[src/rtl/seg7_pkg.sv]
// seg7_pkg: active-low 7-segment patterns (bit order a..g) shared by the decoders.
package seg7_pkg;
  typedef logic [0:6] seg7_t;
  localparam seg7_t SEG_0     = 7'b0000001;
  localparam seg7_t SEG_1     = 7'b1001111;
  localparam seg7_t SEG_2     = 7'b0010010;
  localparam seg7_t SEG_3     = 7'b0000110;
  localparam seg7_t SEG_4     = 7'b1001100;
  localparam seg7_t SEG_5     = 7'b0100100;
  localparam seg7_t SEG_6     = 7'b0100000;
  localparam seg7_t SEG_7     = 7'b0001111;
  localparam seg7_t SEG_8     = 7'b0000000;
  localparam seg7_t SEG_9     = 7'b0000100;
  localparam seg7_t SEG_BLANK = 7'b1111111;
endpackage

[src/rtl/seg7_decode.sv]
// seg7_decode: combinational BCD to active-low 7-segment; non-BCD codes blank the digit.
module seg7_decode
  import seg7_pkg::*;
(
  input  logic [3:0] bcd,
  output seg7_t      display
);
  always_comb begin
    display = SEG_BLANK;
    case (bcd)
      4'd0: display = SEG_0;
      4'd1: display = SEG_1;
      4'd2: display = SEG_2;
      4'd3: display = SEG_3;
      4'd4: display = SEG_4;
      4'd5: display = SEG_5;
      4'd6: display = SEG_6;
      4'd7: display = SEG_7;
      4'd8: display = SEG_8;
      4'd9: display = SEG_9;
      default: display = SEG_BLANK;
    endcase
  end
endmodule

[src/rtl/clk_div_bcd7seg.sv]
// clk_div_bcd7seg: divides the board clock to a TICK_HZ square wave plus rising-edge tick,
// and drives two 7-segment digits from BCD inputs.
module clk_div_bcd7seg
  import seg7_pkg::*;
#(
  parameter int CLK_HZ  = 50_000_000,
  parameter int TICK_HZ = 1
) (
  input  logic       Clk_50MHz,
  input  logic       rst,
  output logic       Clk_1Hz,
  output logic       tick,
  input  logic [3:0] bcd0,
  input  logic [3:0] bcd1,
  output seg7_t      display0,
  output seg7_t      display1
);
  localparam int HALF = CLK_HZ / (2 * TICK_HZ);
  localparam int CW = HALF > 1 ? $clog2(HALF) : 1;
  if (HALF < 1) begin : g_bad_half
    $error("clk_div_bcd7seg: CLK_HZ/(2*TICK_HZ) must be at least 1");
  end
  localparam logic [CW-1:0] LAST = CW'(HALF - 1);
  logic [CW-1:0] count_q, count_d;
  logic          clk_q, clk_d, tick_q, tick_d;
  logic          wrap;
  always_comb begin
    wrap    = count_q == LAST;
    count_d = wrap ? '0 : count_q + 1'b1;
    clk_d   = wrap ? ~clk_q : clk_q;
    tick_d  = wrap & ~clk_q;
  end
  always_ff @(posedge Clk_50MHz) begin
    if (rst) begin
      count_q <= '0;
      clk_q   <= 1'b0;
      tick_q  <= 1'b0;
    end else begin
      count_q <= count_d;
      clk_q   <= clk_d;
      tick_q  <= tick_d;
    end
  end
  assign Clk_1Hz = clk_q;
  assign tick    = tick_q;
  seg7_decode u_dec0 (.bcd(bcd0), .display(display0));
  seg7_decode u_dec1 (.bcd(bcd1), .display(display1));
endmodule

[config.mk]
export PLATFORM = ihp-sg13g2
export DESIGN_NAME = clk_div_bcd7seg
export DESIGN_NICKNAME = d
export VERILOG_FILES = /design/src/rtl/seg7_pkg.sv /design/src/rtl/seg7_decode.sv /design/src/rtl/clk_div_bcd7seg.sv
export SDC_FILE = /design/constraint.sdc
export NUM_CORES = 1
export LEC_CHECK = 0
export BUFFER_PORTS_ARGS = -buffer_cell sg13g2_buf_2
export CAP_MARGIN = 0
export CORE_UTILIZATION = 60
export DETAILED_ROUTE_END_ITERATION = 16
export PLACE_DENSITY = 0.84
export SETUP_SLACK_MARGIN = 0.3
export SYNTH_ARGS = -nofsm -noshare
export SYNTH_HDL_FRONTEND = slang
export SYNTH_SLANG_ARGS = --single-unit
[constraint.sdc]
create_clock -name Clk_50MHz -period 2.19 [get_ports Clk_50MHz]
set_clock_uncertainty 0.1 [all_clocks]
set_input_delay 0.438 -clock Clk_50MHz [delete_from_list [all_inputs] [get_ports Clk_50MHz]]
set_output_delay 0.438 -clock Clk_50MHz [all_outputs]
set_load 0.01 [all_outputs]
; ---- Yosys cells after proc, flatten, opt, wreduce, memory -nomap -nowiden
; Memory sizes are Yosys's and may differ from the RTL's.
; Cells that the tools add are included.
[word_totals]
reg_bits = 27
latchBits = 0
mem_bits_rw = 0
romBits = 224
out_inout_bits = 16
elab_cells = 10
memories = 2
[classes]
addsub = 1
n_mul = 0
n_div = 0
order_cmp = 0
eq_ne = 1
shifts = 0
mux = 0
bitwise_logic = 2
reduce_logical = 1
[mem_list]
columns = name, depth, word_bits, read_ports, rd_clocked_by_memory_dff, wr, line
row1 = (name not given), 16, 7, 1, 0, 0, seg7_decode.sv:10  ; case (bcd)
row2 = (name not given), 16, 7, 1, 0, 0, seg7_decode.sv:10
[ops]
columns = cell, n
row1 = "adder 25 x 1 -> 25 bit, second input constant", 1
row2 = "== test 25 bit, second input constant", 1
row3 = OR reduction 2 bit, 1
row4 = AND 1 bit, 1
row5 = NOT 1 bit, 1

; ---- Depth between registers and ports, before layout
; Gate-level depths: netlist of the first run.
[logic_depth]
word_depth = 2
depth_mapped = 6

; ---- By module
; Synthesis of the first run repeated with hierarchy kept, for this count alone.
[hier_totals]
hier_cells = 206
area_unflattened_um2 = 3309.4
[modules_own_cells]
columns = mod, n_inst, cells_each, area_per_inst_um2, seq_area_each_um2
row1 = clk_div_bcd7seg, 1, 155, 2830.5, 1322.7
row2 = seg7_decode at u_dec0, 1, 26, 248.5, 0.0
row3 = seg7_decode at u_dec1, 1, 25, 230.4, 0.0

; ---- Worst setup path after synthesis of the first run
; Ideal clock, no wire load.
[synth_timing]
path_type = in2out
startpoint = input port bcd0[1]
endpoint = output port display0[3]
t_arrival_ns = 0.889
required_ns = 1.652
setup_slack_ns = 0.763
stages = 4
n_path_buf = 1
cell_sequence = buf_1 > nor2_1 > o21ai_1 > nand3_1
[synth_between]
elab_chain_cells = 1
[synth_rtl]
columns = item, line
row1 = start: declaration, clk_div_bcd7seg.sv:13  ; input logic [3:0] bcd0,
row2 = memory (16 x 7 bit), --
row3 = end: declaration, clk_div_bcd7seg.sv:15  ; output seg7_t display0,
; Every way passes these cells.

; ---- Worst setup path after layout of the first run
[layout_timing]
startpoint = register count_q[0]
endpoint = register count_q[3]
[layout_between]
elab_chain_cells = 2
word_cells_on_any_way = 3
cone_classes = 1 x add/sub / 1 x eq/ne / 1 x reduce/logical
[layout_rtl]
columns = item, line
row1 = start: declaration, clk_div_bcd7seg.sv:24  ; logic [CW-1:0] count_q, count_d;
row2 = start signal: assignment, clk_div_bcd7seg.sv:39  ; count_q <= count_d;
row3 = "parallel branches: the longest is 2 deep, another holds adder 25 x 1 -> 25 bit", --
; Several ways; the timed one is not identified.
; A chain may end at the register's enable or synchronous reset.

==> results of run 1 <==
flip-flops by register name (all words and copies together), names as in the netlist:
name	cells
count_q	25
Clk_1Hz	1
tick	1
power groups by stage:
stage	sequential [mW]	clock [mW]	combinational (mW)
after floorplan	0.682	0	0.0415
after global placement	0.682	0	0.0706
after detailed placement	0.683	0	0.0719
after CTS	0.673	0.192	0.0721
after global routing	0.672	0.210	0.0807
final	0.673	0.185	0.0719
cell usage in the layout, fill, tap and decap left out, drive strengths merged, types with 6 or more instances in the layout:
| master | instances |
|---|---|
| a21oi | 7 |
| a221oi | 8 |
| buf | 41 |
| dfrbpq | 27 |
| inv | 8 |
| nand2 | 13 |
| nand3 | 12 |
| nand4 | 16 |
| nor2 | 10 |
| nor3 | 18 |
| nor4 | 8 |
| o21ai | 15 |
| or3 | 6 |
| tiehi | 27 |
| xnor2 | 11 |
| xor2 | 6 |
layer usage:
layer | share of wire, % | GRT usage (%) | vias to the layer above
Metal5 | 0.55 | 0.03018 | -
Metal4 | 5.6 | 0.08084 | 7
Metal3 | 36 | 8.675 | 78
Metal2 | 57 | 20.90 | 765
Metal1 | - | - | 883
per-stage QoR:
| step | setup WS, ps | instance area (sq um) | hold slack (ps) |
|---|---|---|---|
| 6_report | 494.6 | 3756 | 239.4 |
| 5_1_grt | 392.2 | 3756 | 271.9 |
| 4_1_cts | 519.2 | 3756 | 242.5 |
| 3_5_place_dp | 540.2 | 3678 | 229.4 |
| 3_3_place_gp | 603.4 | 3678 | 218.0 |
| 2_1_floorplan | 763.0 | 3475 | 194.8 |
worst register-to-register path, stage delays in order, from the launching register on:
cell	delay, ps
dfrbpq_1	260
and4_1	230
nand4_1	230
nor4_2	500
buf_8	210
nor3_1	50
final cells by class:
| cell class | instances | area share (%) |
|---|---|---|
| tie cells | 27 | 5.217 |
| inverters | 7 | 1.014 |
| repair buffers | 36 | 8.599 |
| clock inverters | 1 | 0.1449 |
| multi-input cells | 163 | 47.87 |
| flip-flops and latches | 27 | 35.22 |
| clock buffers | 5 | 1.932 |
cell families (layout without fill, tap and decap cells):
group           count (synthesis)  in the layout  share of synthesized area [%]
simple gates                  109            109                          34.95
compound gates                 36             36                          11.70
flops                          27             27                          40.26
buf+inv                        19             49                          4.804
xor+xnor                       17             17                          7.510
other cells                     1             27                         0.2209
mux                             1              1                         0.5522
final timing paths:
kind / slack (ps) / cells after the start / end
worst max-delay path: 490 / 5 / count_q[3]
worst max register to register: 490 / 5 / count_q[3]
worst min-delay path: 240 / 2 / count_q[19]
worst min register to register: 240 / 2 / count_q[19]
==> flow_metrics.tcl, run 1 <==
set metrics [dict create \
    drtAntennaViolNets 0 \
    hold_path_class "reg -> reg" \
    clk_latency_ps 190 \
    cpPeakStageDelay_ps 500 \
    p_int_mw 0.7851 \
    drtIter0Drc 122 \
    finalWeightedCongestion 0.4861 \
    clock-sinks 27 \
    synth_flop_cell "dfrbpq_1" \
    netlist_instances 210 \
    metal2Wirelength_mm 3.361 \
    wirelength_mm 5.861 \
    ff_latch_area_sq_um 1323 \
    grtUsageTotal_pct 6.984 \
    cp.arrival_ps 1660 \
    cp_slowest_cell "nor4_2" \
    ys_top_cells_by_count "dfrbpq_1 (27), nand4_1 (16), o21ai_1 (15)" \
    crit_buf_inv 1 \
    p_leak_nw 112.4 \
    grt_pass1_vias 1647 \
    synth.most_common_cell "dfrbpq_1" \
    p_sw_mw 0.1452 \
    final_max_slew_viol_count 0 \
    yosysUniqueCellTypes 29 \
    worstReg2RegStart "count_q[0]" \
    cts.clk_slew.worst_paths_ps 50 \
    dp_hpwl_mm 4.445 \
    setup-tns-final_ps 0 \
    viasPerCell 6.515 \
    yosysTopAreaCell "dfrbpq_1" \
    period_needed_ps 1695 \
    critPathMaxFanout 8 \
    path_class "reg -> reg" \
    routed-wl-metal3_mm 2.136 \
    drv_cap 0 \
    netlist_area_sq_um 3286 \
    ios 26 \
    synth_area_per_cell_sq_um 15.65 \
    drv_fanout 0 \
    peakVddDrop_v 0.001916 \
    cp-end-kind "flip-flop" \
    die_h_um 109.0 \
    finalSetupViolCount 0 \
    antenna_found_initial 0 \
    ys_warn_count 1 \
    grt_pass1_wl_mm 9.777 \
    power_mw 0.9304 \
    diodes 0 \
    start_kind "flip-flop" \
    slew_headroom_pct 78.84 \
    cp-startpoint "count_q[0]" \
    combPwrFrac_pct 7.7 \
    post_cts_resized 0 \
    multi_input_area_sq_um 1798 \
    yosysTopAreaCellShare_pct 40.26 \
    postCtsSetupRepairBufs 0 \
    die-width_um 109.0 \
    cts_root_buf "buf_4" \
    cts_buffers 5 \
    rows 19 \
    drc 0 \
    critPathTopFamily "simple AND/OR/NAND/NOR gates" \
    hold_violations 0 \
    worstPathRequired_ps 2160 \
    dp.cells 260 \
    rsz0062_at_grt "no" \
    drive_gt1_share_pct 16.17 \
    status "finished, final reports clean" \
    vias 1733 \
    wl_per_cell_um 22.03 \
    clockBufferDepth 2 \
    start_util_pct 62.30 \
    yosysSeqAreaShare_pct 40.26 \
    final_core_util_pct 71.21 \
    swShare_pct 15.61 \
    instances_no_fill 266 \
    drt_pass1_iterations 4 \
    cts_tree "built" \
    min-delay-start "count_q[19]" \
    ys_ff_latch 27 \
    areaGrowthSynthToFinish_pct 14.30 \
    period_share_pct 77.41 \
    fmax_ghz 0.5898 \
    nets 277 \
    synthTopCellsByArea "dfrbpq_1 (40%), nor3_2 (5.5%), nand4_1 (5.3%), xnor2_1 (4.9%), o21ai_1 (4.1%)" \
    die_area_sq_um 11880 \
    core_sq_um 5274 \
    gr-total-overflow 0 \
    ctsHoldBuffers 0 \
    route.metal4.wl_um 331 \
    nWellTaps 0 \
    worstMarginPinSlew_ps 530.7 \
    pwr-share-seq_pct 72.4 \
    grt_max_degree 9 \
    pwr-share-clk_pct 19.9 \
    htree_levels 2 \
    cp_cell_sequence "and4_1, nand4_1, nor4_2, buf_8, nor3_1" \
    nFillCells 247 \
    portBuffers 25 \
    powerDensity_nw_per_um2 247.7 \
]
(Power assumes the default switching activity.)
==> run 2: changes to the inputs <==
--- a/config.mk
+++ b/config.mk
@@ -7,9 +7,9 @@
 export LEC_CHECK = 0
 export BUFFER_PORTS_ARGS = -buffer_cell sg13g2_buf_2
 export CAP_MARGIN = 0
-export CORE_UTILIZATION = 60
+export CORE_UTILIZATION = 58
 export DETAILED_ROUTE_END_ITERATION = 16
-export PLACE_DENSITY = 0.84
+export PLACE_DENSITY = 0.81
 export SETUP_SLACK_MARGIN = 0.3
 export SYNTH_ARGS = -nofsm -noshare
 export SYNTH_HDL_FRONTEND = slang
==> constraint.sdc (replaced) <==
create_clock -name Clk_50MHz -period 1.7 [get_ports Clk_50MHz]
set_clock_uncertainty 0.1 [all_clocks]
set_input_delay 0.34 -clock Clk_50MHz [delete_from_list [all_inputs] [get_ports Clk_50MHz]]
set_output_delay 0.34 -clock Clk_50MHz [all_outputs]
set_load 0.01 [all_outputs]
==> run 2 against run 1 <==
Non-clock buffer count is 11 higher. Core utilization is 1.9 points higher. Flip-flop and latch count stayed put. Combinational power is 31% higher. Via count is 1.8% lower. Hold slack worse by 37 ps. Count of clock-buffer cells in the layout stayed put. Largest power group unchanged.
==> flow_metrics.tcl, run 2 (synthesis results as in run 1) <==
set metrics [dict create \
    drtAntennaViolNets 0 \
    layout.cells.most_common "buf_2" \
    cts_buffers 5 \
    fmax_ghz 0.7290 \
    cp-end-kind "flip-flop" \
    setup-tns-final_ps 0 \
    wirelength_mm 5.645 \
    final_area_sq_um 3932 \
    path_class "reg -> reg" \
    viasPerCell 6.141 \
    rows 19 \
    cts_tree "built" \
    placed_area_sq_um 3689 \
    cp.arrival_ps 1340 \
    antenna_found_initial 0 \
    drv_fanout 0 \
    ctsHoldBuffers 0 \
    largest_reg_flops 25 \
    critPathMaxFanout 5 \
    clockBufferDepth 2 \
    areaGrowthSynthToFinish_pct 19.66 \
    final_core_util_pct 73.11 \
    htree_levels 2 \
    drt_pass1_iterations 4 \
    vias 1701 \
    holdWs_ps 202.0 \
    drv_cap 0 \
    core_sq_um 5378 \
    worstPathRequired_ps 1670 \
    gr-total-overflow 0 \
    finalSetupViolCount 0 \
    cts.clk_slew.worst_paths_ps 50 \
    nets 288 \
    worstMarginPinSlew_ps 350.2 \
    hold_violations 0 \
    grt_max_degree 9 \
    power_mw 1.200 \
    p_leak_nw 109.0 \
    cts_root_buf "buf_4" \
    status "finished, final reports clean" \
    drtIter0Drc 133 \
    period_needed_ps 1372 \
    regMostFlops "count_q" \
    slew_headroom_pct 86.03 \
    start_util_pct 61.10 \
    rsz0062_at_grt "yes" \
    final_max_slew_viol_count 0 \
    die_area_sq_um 12160 \
    die_h_um 110.3 \
    hold_path_class "reg -> reg" \
    dp_hpwl_mm 4.144 \
    powerDensity_nw_per_um2 305.2 \
    die-width_um 110.3 \
    ff_latch_area_sq_um 1339 \
    drive_gt1_share_pct 26.35 \
    grt_pass1_wl_mm 9.064 \
    clock-sinks 27 \
    layout_common_cells "buf_2 (35), tiehi (27), dfrbpq_1 (18)" \
    finalWeightedCongestion 0.4658 \
    peakVddDrop_v 0.004510 \
    start_kind "flip-flop" \
    portBuffers 25 \
    ios 26 \
    multi_input_area_sq_um 1829 \
    grt_pass1_vias 1604 \
    drc 0 \
    nWellTaps 0 \
    nFillCells 254 \
    grtUsageTotal_pct 6.380 \
    period_share_pct 80.69 \
    diodes 0 \
    wl_per_cell_um 20.38 \
    clk_latency_ps 190 \
]
## run 2: changes by cell type in the layout (fill, tap and decap cells not counted), sizes merged
cell and change:
buf +11
## run 2: path summary, 6_finish.rpt
kind,from,to,slack [ps],depth (start not counted)
min reg2reg,count_q[0],count_q[0],200,1
min,count_q[0],count_q[0],200,1
max reg2reg,count_q[14],count_q[3],330,7
max,count_q[14],count_q[3],330,7
## run 2: power by group
part,total (mW),internal [mW],switching [mW]
clock,0.236,0.110,0.126
combinational,0.0942,0.0399,0.0542
sequential,0.870,0.865,0.00459
## run 2: critical path, stage by stage (launching register included)
cell and delay [ps]:
dfrbpq_1 220, and4_2 230, nand4_1 120, buf_2 120, nor4_2 170, buf_2 120
buf_2 110, nor3_1 50
## run 2: area by class of cell
cell class / count / area share [%]
sequential: 27 / 34.06
tie: 27 / 4.984
clock inverter: 1 / 0.1384
timing repair buffer: 47 / 11.49
inverter: 7 / 0.9691
clock buffer: 5 / 1.846
multi-input combinational: 163 / 46.52
## run 2: per-stage QoR
stage / worst slack [ps] / instances
floorplan: 328.3 / 236
global placement: 250.0 / 261
detailed placement: 230.2 / 261
CTS: 303.1 / 269
global route: 272.1 / 277
finish: 328.2 / 277
## run 2: what timing repair did
action	CTS	global route
endpoints found under the setup margin	18	28
setup buffers	2	8
pin swaps	1	9
hold endpoints to repair	0	0
resized for setup	4	23
## run 2: layer usage
metal,wire [um],up-vias,share of wire [%],track usage [%]
Metal4,237,2,4.2,0
Metal1,-,911,-,-
Metal3,2226,51,39,8.928
Metal5,16,-,0.28,0
Metal2,3164,737,56,17.78
==> run 3: changes to the inputs <==
--- a/config.mk
+++ b/config.mk
@@ -7,9 +7,9 @@
 export LEC_CHECK = 0
 export BUFFER_PORTS_ARGS = -buffer_cell sg13g2_buf_2
 export CAP_MARGIN = 0
-export CORE_UTILIZATION = 58
+export CORE_UTILIZATION = 53
 export DETAILED_ROUTE_END_ITERATION = 16
-export PLACE_DENSITY = 0.81
+export PLACE_DENSITY = 0.78
 export SETUP_SLACK_MARGIN = 0.3
 export SYNTH_ARGS = -nofsm -noshare
 export SYNTH_HDL_FRONTEND = slang
==> constraint.sdc (replaced) <==
create_clock -name Clk_50MHz -period 1.1 [get_ports Clk_50MHz]
set_clock_uncertainty 0.1 [all_clocks]
set_input_delay 0.22 -clock Clk_50MHz [delete_from_list [all_inputs] [get_ports Clk_50MHz]]
set_output_delay 0.22 -clock Clk_50MHz [all_outputs]
set_load 0.01 [all_outputs]
==> run 3 against run 2 <==
The run now ends with setup timing unresolved. Final cell count is 30% higher. Maximum frequency is 5.2% higher. Largest power group unchanged. Flip-flop and latch count stayed put. Die area is 6.4% higher. Global-route usage is 2.4 points higher.
==> flow_metrics.tcl, run 3 (synthesis results as in run 1) <==
set metrics [dict create \
    p_leak_nw 93.31 \
    drt_pass1_iterations 4 \
    start_util_pct 55.55 \
    drtAntennaViolNets 0 \
    antenna_found_initial 0 \
    crit_buf_inv 2 \
    drtIter0Drc 176 \
    cts_root_buf "buf_4" \
    ff_latch_area_sq_um 1341 \
    grt_pass1_vias 1915 \
    min_path_cells 2 \
    wirelength_mm 8.993 \
    grt_max_degree 9 \
    cpPeakStageDelay_ps 210 \
    worstPathRequired_ps 1070 \
    core_sq_um 5915 \
    layout.cells.most_common "buf_1" \
    drc 0 \
    metal2Wirelength_mm 5.283 \
    areaGrowthSynthToFinish_pct 60.13 \
    portBuffers 25 \
    status "finished, violations left" \
    grt_pass1_wl_mm 12.37 \
    clock-sinks 27 \
    placed_area_sq_um 4249 \
    largest_reg_flops 25 \
    htree_levels 2 \
    start_kind "flip-flop" \
    ios 26 \
    diodes 0 \
    viasPerCell 6.161 \
    drv_cap 0 \
    die-width_um 113.7 \
    drive_gt1_share_pct 31.86 \
    nets 371 \
    path_class "reg -> reg" \
    final_area_sq_um 5262 \
    cts_tree "built" \
    wl_per_cell_um 24.91 \
    final_max_slew_viol_count 0 \
    rows 20 \
    place_ws_ps -185.8 \
    peakVddDrop_v 0.006816 \
    route.metal4.wl_um 780 \
    finalWeightedCongestion 0.4586 \
    cp-end-kind "flip-flop" \
    cp_common_cell "buf_8" \
    finalSetupViolCount 25 \
    regMostFlops "count_q" \
    die_h_um 113.7 \
    routed-wl-metal3_mm 2.928 \
    min-delay-start "rst" \
    powerDensity_nw_per_um2 378.2 \
    power_mw 1.990 \
    ff2ff_path_depth 6 \
    slew_headroom_pct 90.23 \
    grtUsageTotal_pct 8.736 \
    gr-total-overflow 0 \
    cts.clk_slew.worst_paths_ps 60 \
    clockBufferDepth 2 \
    r2r_setup_slack_ps -200 \
    multi_input_area_sq_um 1972 \
    period_share_pct 118.5 \
    clk_latency_ps 210 \
    worst_slack_ps -203.9 \
    worstReg2RegStart "count_q[3]" \
    rsz0062_at_grt "yes" \
    violations "setup timing" \
    fmax_ghz 0.7669 \
    ctsHoldBuffers 0 \
    cp.arrival_ps 1270 \
    worstMarginPinSlew_ps 245.0 \
    critPathTopFamily "simple AND/OR/NAND/NOR gates" \
    nWellTaps 0 \
    layout_common_cells "buf_1 (75), buf_2 (30), tiehi (27)" \
    holdPathEnd "count_q[8]" \
    hold_path_class "in -> reg" \
    nFillCells 185 \
    cts_buffers 5 \
    hold_violations 0 \
    cp_slowest_cell "and4_1" \
    dp_hpwl_mm 5.276 \
    die_area_sq_um 12940 \
    period_needed_ps 1304 \
    vias 2224 \
    cp_cell_sequence "and4_1, buf_8, buf_8, nand4_1, or3_1, a221oi_1" \
    drv_fanout 0 \
    r2r-end "count_q[21]" \
    critPathMaxFanout 5 \
]
## run 3: per-stage QoR
stage	cells	util (%)	hold WS (ps)	setup TNS (ps)
2_1_floorplan	236	-	173.1	-3689
3_5_place_dp	323	71.84	245.4	-3333
3_3_place_gp	323	71.84	243.6	-2228
5_1_grt	361	88.96	99.43	-5262
4_1_cts	344	83.99	90.21	-3030
6_report	361	88.96	101.6	-3398
## run 3: routing by layer
layer   up-vias  part of all wire (%)  track usage, %
Metal5        -                     0               0
Metal3      128                    33           9.963
Metal2     1011                    59           27.01
Metal1     1085                     -               -
Metal4        0                   8.7          0.1500
## run 3: how the worst max path moves through the flow
stage / startpoint / endpoint / slack, ps / cells after the start
6_report: count_q[3] / count_q[21] / -200 / 6
5_1_grt: count_q[3] / count_q[21] / -270 / 6
4_1_cts: count_q[1] / count_q[8] / -160 / 7
3_5_place_dp: count_q[3] / count_q[21] / -190 / 6
3_3_place_gp: count_q[19] / Clk_1Hz / -180 / 5
2_1_floorplan: count_q[0] / count_q[10] / -220 / 6
## run 3: what timing repair did
action,CTS,global route
setup buffers,14,17
gates resized for setup,56,23
setup endpoints to repair,42,43
pin swaps,41,26
## run 3: report_power, final
part | internal [mW] | switching, mW | total [mW]
registers | 1.33 | 0.00244 | 1.34
clock network | 0.181 | 0.215 | 0.396
logic | 0.137 | 0.119 | 0.256
## run 3: area by class of cell
| class | count | area share, % |
|---|---|---|
| clock buffers | 6 | 1.517 |
| multi-input cells | 163 | 37.48 |
| repair buffers | 130 | 30.90 |
| tie cells | 27 | 3.724 |
| flip-flops and latches | 27 | 25.48 |
| inverters | 7 | 0.7931 |
| clock inverters | 1 | 0.1034 |
